**src/rtl/fir_mac_sequencer.sv**
```systemverilog
// Time-multiplexed FIR: one sample per handshake, then a single MAC walks all
// taps of a circular delay line. y is updated with a one-cycle out_valid pulse.
module fir_mac_sequencer #(
  parameter int NTAPS = 8,
  parameter int XW    = 12,
  parameter int CW    = 12,
  parameter int YW    = 32,
  parameter int AW    = 3
) (
  input  logic                 clk,
  input  logic                 nreset,
  input  logic                 in_valid,
  output logic                 in_ready,
  input  logic signed [XW-1:0] x,
  input  logic                 coef_we,
  input  logic [AW-1:0]        coef_addr,
  input  logic signed [CW-1:0] coef_data,
  output logic                 coef_err,
  output logic                 busy,
  output logic                 out_valid,
  output logic signed [YW-1:0] y
);

  typedef enum logic {S_IDLE, S_MAC} state_t;

  state_t                r_state, w_next;
  logic signed [CW-1:0]  r_coef  [NTAPS];
  logic signed [XW-1:0]  r_delay [NTAPS];
  logic [AW-1:0]         r_wr_ptr, r_newest, r_k;
  logic signed [YW-1:0]  r_acc, r_y;
  logic                  r_out_valid, r_coef_err;

  logic                  w_idle, w_accept, w_last;
  logic [AW-1:0]         w_tap_idx;
  logic signed [XW+CW-1:0] w_prod;
  logic signed [YW-1:0]  w_prod_ext, w_sum;

  assign w_idle    = (r_state == S_IDLE);
  assign w_accept  = in_valid && w_idle;
  assign w_last    = (r_state == S_MAC) && (r_k == AW'(NTAPS-1));
  // AW-bit subtraction gives the modulo-NTAPS wrap for free
  assign w_tap_idx = r_newest - r_k;
  assign w_prod    = r_delay[w_tap_idx] * r_coef[r_k];
  assign w_prod_ext = {{(YW-XW-CW){w_prod[XW+CW-1]}}, w_prod};
  assign w_sum     = r_acc + w_prod_ext;

  assign in_ready  = w_idle;
  assign busy      = (r_state == S_MAC);
  assign out_valid = r_out_valid;
  assign coef_err  = r_coef_err;
  assign y         = r_y;

  always_ff @(posedge clk or negedge nreset) begin
    if (!nreset) r_state <= S_IDLE;
    else         r_state <= w_next;
  end

  always_comb begin
    w_next = r_state;
    case (r_state)
      S_IDLE:  if (w_accept) w_next = S_MAC;
      S_MAC:   if (w_last)   w_next = S_IDLE;
      default: w_next = S_IDLE;
    endcase
  end

  // A write landing on the accept edge is visible to the MAC that follows
  always_ff @(posedge clk or negedge nreset) begin
    if (!nreset) begin
      for (int i = 0; i < NTAPS; i++) r_coef[i] <= '0;
    end else if (coef_we && w_idle) begin
      r_coef[coef_addr] <= coef_data;
    end
  end

  always_ff @(posedge clk or negedge nreset) begin
    if (!nreset) begin
      for (int i = 0; i < NTAPS; i++) r_delay[i] <= '0;
    end else if (w_accept) begin
      r_delay[r_wr_ptr] <= x;
    end
  end

  always_ff @(posedge clk or negedge nreset) begin
    if (!nreset) begin
      r_wr_ptr    <= '0;
      r_newest    <= '0;
      r_k         <= '0;
      r_acc       <= '0;
      r_y         <= '0;
      r_out_valid <= 1'b0;
      r_coef_err  <= 1'b0;
    end else begin
      r_out_valid <= 1'b0;
      r_coef_err  <= coef_we && (r_state == S_MAC);
      if (w_accept) begin
        r_newest <= r_wr_ptr;
        r_wr_ptr <= r_wr_ptr + 1'b1;
        r_acc    <= '0;
        r_k      <= '0;
      end else if (r_state == S_MAC) begin
        r_acc <= w_sum;
        r_k   <= r_k + 1'b1;
        if (w_last) begin
          r_y         <= w_sum;
          r_out_valid <= 1'b1;
        end
      end
    end
  end

endmodule

```
**config.mk**
```make
export PLATFORM = asap7
export DESIGN_NAME = fir_mac_sequencer
export DESIGN_NICKNAME = d
export VERILOG_FILES = /design/src/rtl/fir_mac_sequencer.sv
export SDC_FILE = /design/constraint.sdc
export NUM_CORES = 1
export LEC_CHECK = 0
export BUFFER_PORTS_ARGS = -buffer_cell BUFx2_ASAP7_75t_R
export CAP_MARGIN = 15
export CELL_PAD_IN_SITES_DETAIL_PLACEMENT = 0
export CELL_PAD_IN_SITES_GLOBAL_PLACEMENT = 2
export CORE_UTILIZATION = 43
export CORNER = TC
export CTS_CLUSTER_SIZE = 20
export DETAILED_ROUTE_END_ITERATION = 16
export PLACE_DENSITY_LB_ADDON = 0.1
export SYNTH_ARGS = -nofsm -noshare
export SYNTH_HDL_FRONTEND = slang
export SYNTH_SLANG_ARGS = --single-unit
```
**constraint.sdc**
```tcl
# times in ps, capacitances in fF
create_clock -name clk -period 1720 [get_ports clk]
set_input_delay 258 -clock clk [delete_from_list [all_inputs] [get_ports clk]]
set_output_delay 258 -clock clk [all_outputs]
set_load 5 [all_outputs]
```
==> reports/qor.csv, run 1 <==
metric,value,unit
critical path's most frequent cell,FAx1,
worst rel slew slack,20.11,%
Worst R2R Start,r_k[1],
FP Rows,98,
pin count of the biggest net entering global routing,113,
clock skew,9.804,ps
Initial Util,43.51,%
max cap viols,0,
Core Area,705.8,um2
Post-Route WL,6.497,mm
DRT antenna net count,0,
Die X,28.72,um
area growth from synthesis to layout,6.846,%
busiest grt layer,M2,
cts hold-fix bufs,0,
Worst-path clk slew,16,ps
CP Data Required Time,1785,ps
Register Area,101.6,um2
Starting DRT DRC Count,392,
M3 usage,19.43,%
Die Height,28.72,um
Post-Synthesis Cells,2291,
final hold violation count,0,
first-pass GRT wire length,10.21,mm
fillcell total,3742,
post-synthesis sequential area ratio,33.08,%
Crit-path slowest cell,FAx1,
final worst path period share,78.71,%
M3 WL,3.187,mm
IO Port Bufs,66,
GRT Util Overall,9.527,%
H-tree depth,1,
Yosys reg bits,268,
multi-input logic area,181.3,um2
status,"complete, no violations",
via/cell ratio,7.194,
CP Class,reg -> reg,
Max Transition Viols Final,0,
GPL Wtd Cong,0.5658,
yosys synthesis warning count,1,
Critical Path AT,1418,ps
Routed WL per cell,2.341,um
Peak Freq,0.7386,GHz
most frequent cells in the layout,"INVx1 (305), DFFASRHQNx1 (268), TIEHIx1 (268)",
share of cells above drive strength 1,27.92,%
worst hold start,r_acc[25],
crit path max fanout,60,
postcts setup bufs,0,
syn avg cell area,0.1341,um2
worst path buffer plus inverter count,6,
clock root buffer,BUFx8,
ys flop type,DFFASRHQNx1,
RSZ-0062 raised after global routing,no,
vias in the first global route,18360,
worst hold path type,reg -> reg,
setup violators final,0,
insertion delay to the later sink of the worst-skew pair,92,ps
routing usage on M2,24.76,%
CTS tree,done,
setup_tns,0,ps
Final Critical Period,1354,ps
M4 Use GR,1.361,%
Via Count,19960,
crit path from,r_k[1],
# IOs,67,
"commonest non-fill, non-tap cell in the layout",INVx1,
nets@finish,2706,
share of async-settable or async-resettable flops after synthesis,100.0,%
CTS Buf Count,18,
"delay-heaviest family, CP",adder cells,
Final HPWL DP,4.601,mm
Worst Setup End Kind,register,
First-pass DRT Iterations,4,
Post-Syn Area,307.1,um2
Die Area,825.1,um2
Worst Tran Pin Value,255.7,ps
DRC violations left,0,
CP max stage delay,181,ps
CP Launch Type,register,
PostCTS Resize Cnt,0,
clock sink count,268,
count of cell types in the netlist,43,
antenna fix cells,0,
grt total ovfl,0,
Longest Clk Path Bufs,3,
M2 Wirelength,2.813,mm
M4 wire len,420,um
[per-layer routing]
layer | vias to the layer above | part of all wire (%)
M7 | - | 0
M2 | 11820 | 43
M3 | 887 | 49
M1 | 7186 | -
M5 | 0 | 1.2
M6 | 0 | 0
M4 | 71 | 6.5
[area by class of cell]
type	instances	area share [%]
multi-input combinational	1579	55.24
sequential	268	30.96
inverter	307	4.114
tie	268	3.572
tap	246	2.186
timing repair buffer	79	1.880
clock buffer	23	1.853
clock inverter	5	0.1955
[logic make-up after synthesis]
logic type | Yosys count | synth area share (%)
compound gates | 535 | 18.96
other cells | 1 | 0.01424
simple gates | 719 | 21.04
buf+inv | 443 | 7.885
flops | 268 | 33.08
xor+xnor | 154 | 8.056
fa+ha+maj | 171 | 10.96
[final timing paths]
kind                       slack (ps)  depth (start not counted)           to
hold reg to reg                    57                          1    r_acc[25]
hold / removal                     57                          1    r_acc[25]
min in group asynchronous         172                          1    out_valid
max in group asynchronous        1246                          3  r_delay[17]
setup reg to reg                  366                         26    r_acc[28]
setup / recovery                  366                         26    r_acc[28]
[through the flow]
stage	instances	cell area [um2]	hold slack, ps	utilization (%)	worst slack, ps
floorplan	2558	318.8	55.05	-	469.3
global placement	2747	321.4	57.12	45.54	386.8
detailed placement	2747	321.4	56.96	45.54	377.4
CTS	2775	328.1	57.43	46.49	369.7
global route	2775	328.1	59.94	46.49	306.4
finish	2775	328.1	57.21	46.49	366.1
[sequential cells by signal, summed over array words and instances, names as in the netlist]
name	flops
busy	1
coef_err	1
out_valid	1
y	32
r_delay	96
r_acc	32
r_k	3
r_wr_ptr	3
r_newest	3
r_coef	96
[synth_stat cells (3+ instances only)]
library cell | number | area [um2]
AO21x1 | 208 | 18.20
FAx1 | 154 | 31.43
XOR2x2 | 46 | 7.377
NOR2x1 | 165 | 14.43
AND2x2 | 184 | 16.10
NOR3x1 | 10 | 1.604
AOI211x1 | 22 | 3.849
BUFx4f | 3 | 0.3499
INVx1 | 306 | 13.38
AND4x1 | 8 | 0.8165
NAND3x1 | 7 | 1.123
OA21x2 | 125 | 12.76
AO211x2 | 9 | 2.100
OAI22x1 | 18 | 2.624
OR2x2 | 41 | 3.587
OR5x1 | 3 | 0.3499
MAJx2 | 17 | 2.231
AND3x1 | 35 | 3.062
NAND2x1 | 202 | 17.67
OA211x2 | 63 | 7.348
OA222x2 | 3 | 0.5249
AOI21x1 | 28 | 3.266
AO22x1 | 3 | 0.3937
OAI21x1 | 39 | 4.549
BUFx6f | 5 | 0.7290
DFFASRHQNx1 | 268 | 101.6
XNOR2x2 | 105 | 16.84
AO221x1 | 5 | 0.7290
BUFx3 | 9 | 0.7873
AO32x1 | 6 | 0.6998
AND5x1 | 8 | 0.9331
OR3x1 | 53 | 4.636
BUFx2 | 118 | 8.602
OR4x1 | 3 | 0.3062
Power of run 1 is left out: the tool's default activity adds up to more than one toggle a clock period on the data nets, which glitch-free logic cannot reach.
==> run 2, diff against run 1 <==
Settings changed: CORE_UTILIZATION 43 to 39.
Clock period 1720 ps to 1108 ps, I/O delays scaled along.
==> run 2 against run 1 <==
Compared with the run above:
- sequential share of layout area shrank 1.2 points
- die area increased by 9.5%
- register-to-register slack got worse by 360 ps
- first-iteration DRC count grew 17%
==> reports/qor.csv, run 2 (synthesis results as in run 1) <==
metric,value,unit
setup_tns,0,ps
Final Critical Period,1102,ps
final worst path period share,99.44,%
Die Area,903.7,um2
pin count of the biggest net entering global routing,137,
Worst Tran Pin Value,315.1,ps
crit path from,r_k[0],
"delay-heaviest family, CP",adder cells,
worst hold path type,reg -> reg,
fillcell total,4139,
routing usage on M2,23.88,%
crit path max fanout,7,
"Cell Area, Placed",326.3,um2
insertion delay to the later sink of the worst-skew pair,91,ps
clock sink count,268,
H-tree depth,1,
DRC violations left,0,
Worst Setup End Kind,register,
Post-Route WL,6.942,mm
status,"complete, no violations",
FP Rows,103,
Reg2Reg Depth,31,
worst hold start,y[18],
Max Transition Viols Final,0,
"commonest non-fill, non-tap cell in the layout",INVx1,
hold path cells,1,
first-pass GRT wire length,10.64,mm
worst path buffer plus inverter count,8,
Worst-path clk slew,15,ps
Die Height,30.06,um
share of cells above drive strength 1,31.43,%
Initial Util,39.40,%
antenna fix cells,0,
M4 Use GR,1.260,%
via/cell ratio,6.983,
setup violators final,0,
# IOs,67,
placed cells,2800,
final hold violation count,0,
Die X,30.06,um
M2 Wirelength,3.055,mm
Via Count,20240,
Critical Path AT,1171,ps
fin cells,2899,
GRT Util Overall,9.239,%
CTS tree,done,
critical path's most frequent cell,FAx1,
CP Data Required Time,1177,ps
CTS Buf Count,18,
grt total ovfl,0,
busiest grt layer,M2,
Final HPWL DP,4.937,mm
Longest Clk Path Bufs,3,
RSZ-0062 raised after global routing,yes,
clock root buffer,BUFx8,
IO Port Bufs,66,
hold_ws,57.34,ps
worst rel slew slack,1.523,%
Routed WL per cell,2.395,um
Core Area,779.4,um2
CP Class,reg -> reg,
CP max stage delay,72,ps
M3 WL,3.414,mm
most frequent cells in the layout,"INVx1 (302), DFFASRHQNx1 (268), TIEHIx1 (268)",
CP Depth,31,
M3 usage,18.86,%
nets@finish,2815,
Crit-path slowest cell,FAx1,
Worst R2R Start,r_k[0],
largest registers,"r_coef x96, r_delay x96",
CP Launch Type,register,
max cap viols,0,
DRT antenna net count,0,
clock skew,9.911,ps
Starting DRT DRC Count,460,
Peak Freq,0.9076,GHz
First-pass DRT Iterations,4,
area growth from synthesis to layout,11.09,%
vias in the first global route,18700,
GPL Wtd Cong,0.5584,
M4 wire len,381,um
Final Cell Area,341.2,um2
-- run 2: repair_timing --
item / in CTS / in global routing
pin swaps: 26 / 60
hold buffers: 0 / 0
gates resized for setup: 5 / 26
endpoints found under the setup margin: 29 / 29
setup buffers: 23 / 39
gates cloned: 2 / 4
-- run 2: through the flow --
step	setup WS, ps	util [%]
2_1_floorplan	-47.16	-
3_3_place_gp	-56.24	41.87
3_5_place_dp	-66.55	41.87
4_1_cts	0.4500	43.11
5_1_grt	-33.62	43.78
6_report	6.181	43.78
-- run 2: worst paths after layout --
kind | slack (ps) | end
worst max-delay path | 6 | y[27]
worst min-delay path | 57 | y[18]
worst max register to register | 6 | y[27]
worst min register to register | 57 | y[18]
max in group asynchronous | 770 | r_delay[88]
min in group asynchronous | 76 | out_valid
-- run 2: layout make-up --
| type | instances | area [um2] | area share (%) |
|---|---|---|---|
| multi-input cells | 1579 | 182.5 | 53.49 |
| tie cells | 268 | 11.72 | 3.436 |
| clock inverters | 3 | 0.2916 | 0.08547 |
| flip-flops and latches | 268 | 101.6 | 29.78 |
| well taps | 258 | 7.523 | 2.205 |
| repair buffers | 188 | 17.15 | 5.025 |
| inverters | 307 | 13.54 | 3.970 |
| clock buffers | 28 | 6.853 | 2.008 |
-- run 2: per-layer routing --
| metal | vias up | part of all wire (%) |
|---|---|---|
| M7 | - | 0 |
| M1 | 7401 | - |
| M6 | 0 | 0 |
| M4 | 59 | 5.5 |
| M2 | 12070 | 44 |
| M5 | 0 | 1.3 |
| M3 | 710 | 49 |
Power of run 2 is left out for the same reason.
==> run 3, diff against run 2 <==
--- a/config.mk
+++ b/config.mk
@@ -8,7 +8,5 @@
 export BUFFER_PORTS_ARGS = -buffer_cell BUFx2_ASAP7_75t_R
 export CAP_MARGIN = 15
-export CELL_PAD_IN_SITES_DETAIL_PLACEMENT = 0
-export CELL_PAD_IN_SITES_GLOBAL_PLACEMENT = 2
-export CORE_UTILIZATION = 39
+export CORE_UTILIZATION = 50
 export CORNER = TC
 export CTS_CLUSTER_SIZE = 20
==> constraint.sdc (replaced) <==
# times in ps, capacitances in fF
create_clock -name clk -period 1108 [get_ports clk]
set_input_delay 110.8 -clock clk [delete_from_list [all_inputs] [get_ports clk]]
set_output_delay 110.8 -clock clk [all_outputs]
set_load 5 [all_outputs]
==> run 3 against run 2 <==
Compared with the run above:
- critical path depth fell by 1
- via count rose by 1.5%
- worst hold slack got worse by 43 ps
- global-route usage rose by 1.6 points
- core utilization rose by 12 points
- critical path type unchanged
==> reports/qor.csv, run 3 (synthesis results as in run 1) <==
metric,value,unit
CP max stage delay,83,ps
H-tree depth,1,
clock sink count,268,
Via Count,20540,
post-layout util,56.02,%
grt total ovfl,0,
Die X,26.78,um
max cap viols,0,
final hold violation count,0,
M4 wire len,546,um
CTS tree,done,
RSZ-0062 raised after global routing,yes,
Longest Clk Path Bufs,3,
Worst Tran Pin Value,270.8,ps
Core Area,607.7,um2
share of cells above drive strength 1,31.62,%
# IOs,67,
clock root buffer,BUFx8,
CP Launch Type,register,
M2 Wirelength,2.543,mm
M3 WL,3.257,mm
largest registers,"r_coef x96, r_delay x96",
Peak Freq,0.9130,GHz
CP Data Required Time,1174,ps
final worst path period share,98.85,%
CP Class,reg -> reg,
fillcell total,3293,
via/cell ratio,7.260,
Post-Route WL,6.456,mm
"commonest non-fill, non-tap cell in the layout",INVx1,
antenna fix cells,0,
most frequent cells in the layout,"INVx1 (300), DFFASRHQNx1 (268), TIEHIx1 (268)",
Crit-path slowest cell,FAx1,
cts hold-fix bufs,0,
Die Area,717.3,um2
Starting DRT DRC Count,607,
Critical Path AT,1161,ps
DRC violations left,0,
GPL Wtd Cong,0.5705,
Final Critical Period,1095,ps
area growth from synthesis to layout,10.85,%
clock skew,11.76,ps
DRT antenna net count,0,
CTS Buf Count,18,
Max Transition Viols Final,0,
FP Rows,91,
worst hold path type,in -> async,
setup violators final,0,
Final HPWL DP,4.532,mm
worst rel slew slack,15.38,%
pin count of the biggest net entering global routing,138,
vias in the first global route,18540,
first-pass GRT wire length,10.04,mm
nets@finish,2823,
insertion delay to the later sink of the worst-skew pair,94,ps
IO Port Bufs,66,
crit path max fanout,4,
Worst-path clk slew,18,ps
First-pass DRT Iterations,4,
Initial Util,50.54,%
GRT Util Overall,10.87,%
Die Height,26.78,um
critical path's most frequent cell,FAx1,
Routed WL per cell,2.282,um
Worst Setup End Kind,register,
status,"complete, no violations",
-- run 3: timing repair --
action,CTS,global route
setup buffers,26,55
hold endpoints to repair,0,0
gates resized for setup,2,35
pin swaps,31,70
cloned,1,4
endpoints found under the setup margin,29,29
-- run 3: metal layers --
metal  vias to the layer above  global-route usage (%)  share of wire, %
M7                           -                       0                 0
M3                         996                   22.52                50
M1                        7417                       -                 -
M6                           0                       0                 0
M2                       12040                   27.39                39
M5                           2                   1.225               1.7
M4                          89                   1.868               8.5
-- run 3: final cells by class --
| cell class | count | area [um2] | area share, % |
|---|---|---|---|
| tap | 182 | 5.307 | 1.559 |
| timing repair buffer | 196 | 18.66 | 5.482 |
| clock buffer | 25 | 6.313 | 1.854 |
| tie | 268 | 11.72 | 3.443 |
| inverter | 307 | 13.57 | 3.987 |
| multi-input combinational | 1579 | 182.5 | 53.60 |
| clock inverter | 4 | 0.8019 | 0.2355 |
| sequential | 268 | 101.6 | 29.84 |
-- run 3: final timing paths --
check	start	to	slack, ps	cells after the start
worst max-delay path	r_k[0]	r_acc[31]	13	30
max in group asynchronous	nreset	r_delay[44]	888	2
worst min-delay path	nreset	y[29]	14	1
worst min register to register	r_acc[21]	r_acc[21]	58	1
min in group clk	x[10]	r_delay[34]	49	2
worst max register to register	r_k[0]	r_acc[31]	13	30
-- run 3: worst max-delay path: cells and delay by family (launching register included) --
family | cells | cell delay (ps)
fa+ha+maj | 7 | 413
compound gates | 8 | 218
buf+inv | 8 | 175
simple gates | 5 | 119
xor+xnor | 2 | 70
flops | 1 | 67
-- run 3: per-stage QoR --
step           hold slack (ps)  TNS (ps)  area (um2)  std cells  setup slack [ps]
2_1_floorplan            55.05    -412.8       320.6       2558            -47.16
3_3_place_gp             56.92    -516.1       323.8       2716            -46.44
3_5_place_dp             56.90    -682.6       323.8       2716            -49.39
4_1_cts                  15.70         0       333.4       2771            0.7514
5_1_grt                  15.13    -330.2       340.4       2829            -26.58
6_report                 14.21         0       340.4       2829             12.76
Power of run 3 is left out for the same reason.
